File: src/rtl/spi_slave.sv
// SPI slave endpoint: oversamples sclk/mosi/cs in the clk domain, supports all
// four CPOL/CPHA modes, receives MSB-first words and transmits a preloaded word.
module spi_slave #(
    parameter int WIDTH       = 32,
    parameter int SYNC_STAGES = 2
) (
    input  logic             clk,
    input  logic             reset,
    input  logic             cpol,
    input  logic             cpha,
    input  logic             sclk,
    input  logic             mosi,
    input  logic             cs,
    output logic             miso,
    input  logic [WIDTH-1:0] tx_data,
    input  logic             tx_load,
    output logic [WIDTH-1:0] rx_data,
    output logic             rx_valid,
    output logic             busy,
    output logic             frame_err
);

    localparam int CNT_W = $clog2(WIDTH);

    typedef enum logic [1:0] {IDLE, ACTIVE, DONE} state_t;

    state_t state, state_next;

    logic [SYNC_STAGES-1:0] sclk_sync, mosi_sync, cs_sync;
    logic                   sclk_d, cs_d;
    logic                   sclk_s, mosi_s, cs_s;
    logic                   cpol_l, cpha_l;
    logic [WIDTH-1:0]       tx_buf, tx_sr, rx_sr, tx_src;
    logic [CNT_W-1:0]       bit_cnt;
    logic                   lead_edge, trail_edge, sample_edge, shift_edge;
    logic                   cs_fall, cs_rise, last_bit;

    // cs synchroniser resets low so a frame already in progress at reset
    // release never produces a falling edge.
    always_ff @(posedge clk or posedge reset) begin
        if (reset) begin
            sclk_sync <= '0;
            mosi_sync <= '0;
            cs_sync   <= '0;
            sclk_d    <= 1'b0;
            cs_d      <= 1'b0;
        end else begin
            sclk_sync <= {sclk_sync[SYNC_STAGES-2:0], sclk};
            mosi_sync <= {mosi_sync[SYNC_STAGES-2:0], mosi};
            cs_sync   <= {cs_sync[SYNC_STAGES-2:0], cs};
            sclk_d    <= sclk_s;
            cs_d      <= cs_s;
        end
    end

    assign sclk_s      = sclk_sync[SYNC_STAGES-1];
    assign mosi_s      = mosi_sync[SYNC_STAGES-1];
    assign cs_s        = cs_sync[SYNC_STAGES-1];
    assign cs_fall     = cs_d & ~cs_s;
    assign cs_rise     = ~cs_d & cs_s;
    assign lead_edge   = (sclk_s != cpol_l) && (sclk_d == cpol_l);
    assign trail_edge  = (sclk_s == cpol_l) && (sclk_d != cpol_l);
    assign sample_edge = cpha_l ? trail_edge : lead_edge;
    assign shift_edge  = cpha_l ? lead_edge : trail_edge;
    assign last_bit    = (bit_cnt == CNT_W'(WIDTH - 1));
    assign tx_src      = tx_load ? tx_data : tx_buf;

    always_ff @(posedge clk or posedge reset) begin
        if (reset) state <= IDLE;
        else       state <= state_next;
    end

    always_comb begin
        state_next = state;
        case (state)
            IDLE:    if (cs_fall) state_next = ACTIVE;
            ACTIVE: begin
                if (cs_rise)                      state_next = IDLE;
                else if (sample_edge && last_bit) state_next = DONE;
            end
            DONE:    state_next = cs_s ? IDLE : ACTIVE;
            default: state_next = IDLE;
        endcase
    end

    always_comb begin
        busy     = (state != IDLE);
        rx_valid = (state == DONE);
    end

    always_ff @(posedge clk or posedge reset) begin
        if (reset) begin
            tx_buf    <= '0;
            tx_sr     <= '0;
            rx_sr     <= '0;
            rx_data   <= '0;
            bit_cnt   <= '0;
            cpol_l    <= 1'b0;
            cpha_l    <= 1'b0;
            miso      <= 1'b0;
            frame_err <= 1'b0;
        end else begin
            frame_err <= 1'b0;
            if (tx_load) tx_buf <= tx_data;
            case (state)
                IDLE: begin
                    miso <= 1'b0;
                    if (cs_fall) begin
                        cpol_l  <= cpol;
                        cpha_l  <= cpha;
                        tx_sr   <= tx_src;
                        rx_sr   <= '0;
                        bit_cnt <= '0;
                        if (!cpha) miso <= tx_src[WIDTH-1];
                    end
                end
                ACTIVE: begin
                    if (cs_rise) begin
                        frame_err <= (bit_cnt != '0);
                        miso      <= 1'b0;
                        bit_cnt   <= '0;
                    end else begin
                        if (sample_edge) begin
                            rx_sr <= {rx_sr[WIDTH-2:0], mosi_s};
                            if (last_bit) begin
                                rx_data <= {rx_sr[WIDTH-2:0], mosi_s};
                                bit_cnt <= '0;
                            end else begin
                                bit_cnt <= bit_cnt + CNT_W'(1);
                            end
                        end
                        // cpha=0: MSB already presented, so the trailing edge
                        // ahead of the first sample of a word is skipped.
                        if (shift_edge) begin
                            if (cpha_l) begin
                                miso  <= tx_sr[WIDTH-1];
                                tx_sr <= {tx_sr[WIDTH-2:0], 1'b0};
                            end else if (bit_cnt != '0) begin
                                miso  <= tx_sr[WIDTH-2];
                                tx_sr <= {tx_sr[WIDTH-2:0], 1'b0};
                            end
                        end
                    end
                end
                DONE: begin
                    bit_cnt <= '0;
                    tx_sr   <= tx_src;
                    rx_sr   <= '0;
                    if (cs_s)         miso <= 1'b0;
                    else if (!cpha_l) miso <= tx_src[WIDTH-1];
                end
                default: miso <= 1'b0;
            endcase
        end
    end

endmodule
File: config.mk
export PLATFORM = ihp-sg13g2
export DESIGN_NAME = spi_slave
export DESIGN_NICKNAME = d
export VERILOG_FILES = /design/src/rtl/spi_slave.sv
export SDC_FILE = /design/constraint.sdc
export NUM_CORES = 1
export LEC_CHECK = 0
export ABC_AREA = 1
export BUFFER_PORTS_ARGS = -buffer_cell sg13g2_buf_2
export CAP_MARGIN = 5
export CORE_ASPECT_RATIO = 1.1
export CORE_UTILIZATION = 30
export DETAILED_ROUTE_END_ITERATION = 7
export PLACE_DENSITY = 0.58
export SYNTH_ARGS = -nofsm -noshare
export SYNTH_HDL_FRONTEND = slang
export SYNTH_SLANG_ARGS = --single-unit
File: constraint.sdc
create_clock -name clk -period 8.4 [get_ports clk]
set_clock_uncertainty 0.1 [all_clocks]
set_input_delay 2.52 -clock clk [delete_from_list [all_inputs] [get_ports clk]]
set_output_delay 2.52 -clock clk [all_outputs]
set_load 0.1 [all_outputs]
* Word level (Yosys, flattened, before mapping) *
Cells that the tools add are included.

word-level totals
  flip-flop bits (word level) = 146
  output and inout port bits = 36

cells by class
  $add $sub $neg = 1
  equal/unequal tests = 17
  muxes and demuxes = 34
  bitwise logic cells = 5
  reductions and logical operators = 14

operators by type and width
  kind                                                            number
  32-bit two-way mux                                              6
  32-bit case mux with 3 select lines                             1
  31-bit two-way mux                                              3
  31-bit case mux with 3 select lines                             1
  5-bit two-way mux                                               4
  3-bit != test (second input constant)                           5
  5-bit case mux with 3 select lines                              1
  1-bit two-way mux                                               13
  2-bit != test (second input constant)                           4
  4-bit AND reduction                                             2
  2-bit two-way mux                                               3
  2-bit case mux with 3 select lines                              1
  3-bit AND reduction                                             2
  5-bit by 1-bit adder with 5-bit output (second input constant)  1
  5-bit equality test (second input constant)                     1
  5-bit AND reduction                                             1
  5-bit nonzero test                                              1
  4-bit != test (second input constant)                           1
  2-bit AND reduction                                             2
  1-bit logical AND                                               3
  1-bit inverter                                                  3
  1-bit case mux with 3 select lines                              1
  3-bit nonzero test                                              1
  1-bit bitwise AND                                               2
  6 further kinds                                                 8

* Logic depth before layout (Yosys ltp) *
Gate-level depths: netlist of the first run.

  depth in word-level cells = 7
  mapped depth = 10
  mapped depth without buffers = 8

* Worst setup path before layout of the first run *
Ideal clock, no wire load.

  kind = flip-flop to output port
  from = register state[1]
  to = output rx_valid
  data arrival time = 0.896 ns
  required time = 5.780 ns
  slack = 4.884 ns
  cell stages (with the launch flop) = 3
  path buffers = 0
  cells stage by stage = dfrbpq_1 -> inv_1 -> nor2_1

on the way
  cells in the longest elaborated chain, start to end = 1

ends and longest elaborated chain
  element                   RTL line  text
  start: declaration        27        state_t state, state_next;
  start signal: assignment  70        else state <= state_next;
  2-bit equality test       88        rx_valid = (state == DONE);
  end: declaration          18        output logic rx_valid,

No other way between the ends.

* Worst setup path in the final report of the first run *
Ends and elaborated chain as after synthesis.

==> results of run 1 <==
## state kept, by name, indices dropped and copies added, names as in the netlist, 2 cells and up
register	flops
rx_data	32
tx_buf	32
tx_sr	32
rx_sr	31
bit_cnt	5
cs_sync	2
mosi_sync	2
sclk_sync	2
state	2
## through the flow
step           area [µm²]  std cells  setup WS, ps  utilization (%)  hold WS, ps
3_5_place_dp        13000        769          4400             32.4         87.5
4_1_cts             14600        832          4720             36.4         94.5
6_report            14600        832          4770             36.4         94.5
2_1_floorplan       12300        663          3080                -         83.6
5_1_grt             14600        832          4670             36.4          100
3_3_place_gp        13000        769          4430             32.4         85.0
## report_power, final
group / switching, mW / internal (mW)
clock network: 0.245 / 0.569
logic: 0.273 / 0.176
registers: 0.0439 / 1.09
total: 0.561 / 1.83
## worst register-to-register path: stages, from the launching register on
cell	delay, ps
dfrbpq_1	200
inv_1	60
nand2_2	140
buf_1	200
inv_1	110
nand3_1	110
and2_1	180
buf_1	150
nand2_2	80
buf_1	180
buf_1	170
nand2_1	70
nand2_1	40
## kinds of logic (layout without fill, tap and decap cells)
family | Yosys count | after routing | synth area share, %
buf+inv | 89 | 258 | 6.40
xor+xnor | 4 | 4 | 0.471
flops | 146 | 146 | 58.0
simple gates | 321 | 321 | 22.7
compound gates | 40 | 40 | 3.12
mux | 63 | 63 | 9.27
## final timing paths
path                                    from      endpoint  cells past startpoint
worst min-delay path            mosi_sync[0]  mosi_sync[1]                      0
worst max-delay path                state[1]      rx_valid                      3
max in group asynchronous              reset    rx_data[4]                      7
min in group asynchronous              reset    tx_buf[30]                      2
worst max register to register      state[1]     rx_sr[23]                     12
worst min register to register  mosi_sync[0]  mosi_sync[1]                      0
## placed cells by master (no fill, tap or decap), types with 4 or more instances in the layout
cell type and count:
dfrbpq_1 146, nand2_1 126, nand3_1 79, buf_2 75, buf_1 72, nand2_2 65, mux2_1 63, inv_1 59
o21ai_1 34, buf_8 33, nor2b_1 31, buf_16 16, nor2_1 10, a21oi_2 4, nor3_1 4
## final cells by class
| cell class | count | area share, % |
|---|---|---|
| Clock inverter | 14 | 0.522 |
| Multi-Input combinational cell | 428 | 30.0 |
| Inverter | 48 | 1.85 |
| Timing Repair Buffer | 147 | 8.25 |
| Sequential cell | 146 | 49.0 |
| Clock buffer | 49 | 10.3 |
## layer usage
layer | part of all wire [%] | vias to the layer above
Metal2 | 55 | 2093
Metal5 | 0 | -
Metal4 | 0.40 | 0
Metal1 | - | 2591
Metal3 | 45 | 18
==> flow_summary.ini, run 1 <==
[status]
outcome = finished with violations
violations = max-fanout violations

[sta]
max_freq_mhz = 275
post-route-period-util_pct = 43.2
setup_tns_ps = 0
period_minus_slack_ps = 3630
slew_viol_final = 0
worst_pin_slew_ps = 271
timing.final.hold_violations = 0
drv_fanout = 1
relSlewSlack_pct = 89.2
rsz0062_at_grt = false
setup_violations = 0

[global_route]
gr-usage-metal2_pct = 12.1
grt_max_degree = 17
top_usage_layer = Metal2
grt_pass1_wl_mm = 32.8
overflow = 0
antenna_found_initial = 0
grt_use_metal4_pct = 0
grt_use_metal3_pct = 8.22
grt_pass1_vias = 5125
gr-usage-all-layers_pct = 4.99

[cts]
clockBufferDepth = 3
cts_setup_buffers = 0
post_cts_resized = 0
htree_num_levels = 5
cts-root-buf = buf_8
insertion_delay_ps = 370
cts.sinks = 146
ctsHoldBuffers = 0
cts_tree = done
cts_made_buffers = 49
cts.clk_slew.worst_paths_ps = 20

[synth]
yosysWarningCount = 1
synthFlopType = dfrbpq_1
syn_area_um2 = 12300
synth_nets = 703
synth_common_cells = dfrbpq_1, nand2_1, nand3_1, nand2_2, mux2_1
ys_ff_latch = 146
synth.area.top_cells = dfrbpq_1, mux2_1, nand2_1
ys_types = 24
syn_inst = 663
synth.largest_area_cell = dfrbpq_1
synth_top_area_share_pct = 58.0
yosysSeqAreaShare_pct = 58.0
synthMostInstantiatedCell = dfrbpq_1
syn_avg_cell_area_um2 = 18.6

[flow_run]
maxCapViolations = 0

[floorplan]
fp.dieArea_um2 = 56500
die_y_um = 248
die_w_um = 228
core_um2 = 40100
ios = 76
start_util_pct = 30.7
tap_cells = 0
num_rows = 55

[detailed_routing]
first_pass_iters = 4
drc = 0
dr_wl_metal4_um = 83
drtIter0Drc = 117
route.layer.metal2.wl_mm = 11.2
wl_per_cell_um = 24.8
wirelength_mm = 20.6
vias_per_cell = 5.65
antenna_left = 0
vias = 4702
wl_metal3_mm = 9.29

[critical_path]
critPathSlowestCell = buf_2
setup.worst_path.class = flip-flop to output port
start_kind = flip-flop
cpPeakStageDelay_ps = 260
crit_path_cell_trace = inv_1, nor2_1, buf_2
r2r_slack_ps = 6500
path_buf_inv = 2
arrival_ps = 1010
crit_family = buffers and inverters
crit_path_end_kind = output port
critPathRequiredTime_ps = 5780
worstPathMaxFanout = 3

[finish]
fillers = 2536
areaGrowthSynthToFinish_pct = 18.4
drive_above_1_share_pct = 24.0
n_antenna_cell = 0
multi_input_area_um2 = 4380
seq_area_um2 = 7150
nNetsFinal = 860

[placed_design]
numPortBuffers = 75
routabilityCongestion = 0.484
place_hpwl_mm = 14.9

[power_and_ir_drop]
power.total_mw = 2.40
p_per_area_nw_per_um2 = 164
p_leak_nw = 1680
vdd_ir_drop_max_v = 0.00511

[worst_hold_path]
worstHoldPathType = flip-flop to flip-flop
Power figures use the tool's default switching activity.
==> run 2, diff against run 1 <==
--- a/config.mk
+++ b/config.mk
@@ -11,7 +11,7 @@
 export CORE_ASPECT_RATIO = 1.1
 export CORE_UTILIZATION = 30
 export DETAILED_ROUTE_END_ITERATION = 7
-export PLACE_DENSITY = 0.58
+export PLACE_DENSITY = 0.6
 export SYNTH_ARGS = -nofsm -noshare
 export SYNTH_HDL_FRONTEND = slang
 export SYNTH_SLANG_ARGS = --single-unit
==> constraint.sdc (replaced) <==
create_clock -name clk -period 3.2 [get_ports clk]
set_clock_uncertainty 0.1 [all_clocks]
set_input_delay 0.96 -clock clk [delete_from_list [all_inputs] [get_ports clk]]
set_output_delay 0.96 -clock clk [all_outputs]
set_load 0.1 [all_outputs]
==> run 2 against run 1 <==
Against the previous run:
- the flow still finishes with violations (max-fanout violations)
- sequential share of layout area about the same
- global-route usage up 0.061 points
- critical path depth unchanged
- combinational power rose to 2.6 times the previous value
- sequential power rose to 2.6 times the previous value
- clock power rose to 2.6 times the previous value
- critical endpoint unchanged
==> flow_summary.ini, run 2 (same netlist as run 1, synthesis figures left out) <==
[sta]
setup_tns_ps = 0
period_minus_slack_ps = 2090
max_freq_mhz = 478
drv_fanout = 1
post-route-period-util_pct = 65.4
relSlewSlack_pct = 86.2
worst_pin_slew_ps = 347
slew_viol_final = 0
setup_violations = 0
timing.final.hold_violations = 0
rsz0062_at_grt = false

[cts]
clockBufferDepth = 3
cts.sinks = 146
cts-root-buf = buf_8
htree_num_levels = 5
cts_setup_buffers = 0
post_cts_resized = 0
cts_tree = done
cts.clk_slew.worst_paths_ps = 30
cts_made_buffers = 49
insertion_delay_ps = 370
ctsHoldBuffers = 0

[global_route]
top_usage_layer = Metal2
overflow = 0
grt_max_degree = 17
grt_use_metal3_pct = 8.31
grt_pass1_wl_mm = 33.2
gr-usage-all-layers_pct = 5.05
grt_use_metal4_pct = 0
grt_pass1_vias = 5008
antenna_found_initial = 0
gr-usage-metal2_pct = 12.2

[critical_path]
cpPeakStageDelay_ps = 260
crit_path_end_kind = output port
crit_path_cell_trace = inv_1, nor2_1, buf_2
rr_startpoint = state[1]
start_kind = flip-flop
critPathRequiredTime_ps = 2140
worstPathMaxFanout = 3
setup.worst_path.class = flip-flop to output port
r2r_slack_ps = 1470
reg2reg_depth = 10
timing.rr.end = rx_data[27]
critPathSlowestCell = buf_2
arrival_ps = 1030
cp-endpoint = rx_valid
worstSetupStartpoint = state[1]

[placed_design]
numPortBuffers = 75
place_hpwl_mm = 15.3
routabilityCongestion = 0.473
postPlaceCellArea_um2 = 13000

[detailed_routing]
drtIter0Drc = 203
first_pass_iters = 4
vias_per_cell = 5.57
wl_per_cell_um = 25.0
wirelength_mm = 20.9
vias = 4636
antenna_left = 0
drc = 0

[finish]
areaGrowthSynthToFinish_pct = 18.5
n_antenna_cell = 0
final_cell_mix = dfrbpq_1, nand2_1, nand3_1, buf_2, buf_1
final_common_cell = dfrbpq_1
fin_area_um2 = 14600
nNetsFinal = 861
drive_above_1_share_pct = 24.2
reg.largest.list = rx_data (32), tx_buf (32), tx_sr (32)

[floorplan]
ios = 76
fp.dieArea_um2 = 56500
die_w_um = 228
tap_cells = 0
num_rows = 55
core_um2 = 40100
die_y_um = 248
start_util_pct = 30.7

[power_and_ir_drop]
p_leak_nw = 1690
vdd_ir_drop_max_v = 0.0109
p_per_area_nw_per_um2 = 431

[status]
violations = max-fanout violations
outcome = finished with violations

[worst_hold_path]
worstHoldPathType = flip-flop to flip-flop

[flow_run]
maxCapViolations = 0
run 2: cell count changes in the layout (fill, tap and decap cells not counted):
| cell | delta |
|---|---|
| inv_1 | -1 |
| buf_2 | +1 |
| inv_2 | +1 |
run 2: area by class of cell:
cell class | count | area, µm²
fill | 2511 | 25500
sequential | 146 | 7150
multi-input combinational | 428 | 4380
clock buffer | 49 | 1500
timing repair buffer | 148 | 1210
inverter | 48 | 272
clock inverter | 14 | 76.2
run 2: worst min-delay path by stage:
stage	cells after the start	end	slack [ps]	from
after global placement	0	sclk_sync[1]	90	sclk_sync[0]
final	0	mosi_sync[1]	90	mosi_sync[0]
after CTS	0	sclk_sync[1]	90	sclk_sync[0]
after global routing	0	sclk_sync[1]	90	sclk_sync[0]
after floorplan	0	cs_sync[1]	80	cs_sync[0]
after detailed placement	0	sclk_sync[1]	80	sclk_sync[0]
run 2: routing by layer:
metal	share of wire, %	wire [µm]
Metal5	0	0
Metal4	0.64	133
Metal3	45	9330
Metal2	55	11400
run 2: per-stage QoR:
step	hold WS (ps)	instances	utilization [%]	setup WS (ps)	power, mW
floorplan	83.6	663	-	661	3.98
global placement	85.1	770	32.5	978	4.18
detailed placement	84.2	770	32.5	958	4.18
CTS	91.3	833	36.4	1070	6.35
global route	93.3	833	36.4	1010	6.58
finish	90.3	833	36.4	1110	6.30
run 2: critical path: cells and delay by family, from the launching register on:
| family | cells | cell delay (ps) |
|---|---|---|
| simple gates | 1 | 130 |
| flops | 1 | 210 |
| buf+inv | 2 | 330 |
run 2: power by group:
group | switching [mW] | internal (mW)
Combinational | 0.714 | 0.463
Clock | 0.650 | 1.49
Sequential | 0.118 | 2.86
Total | 1.48 | 4.81
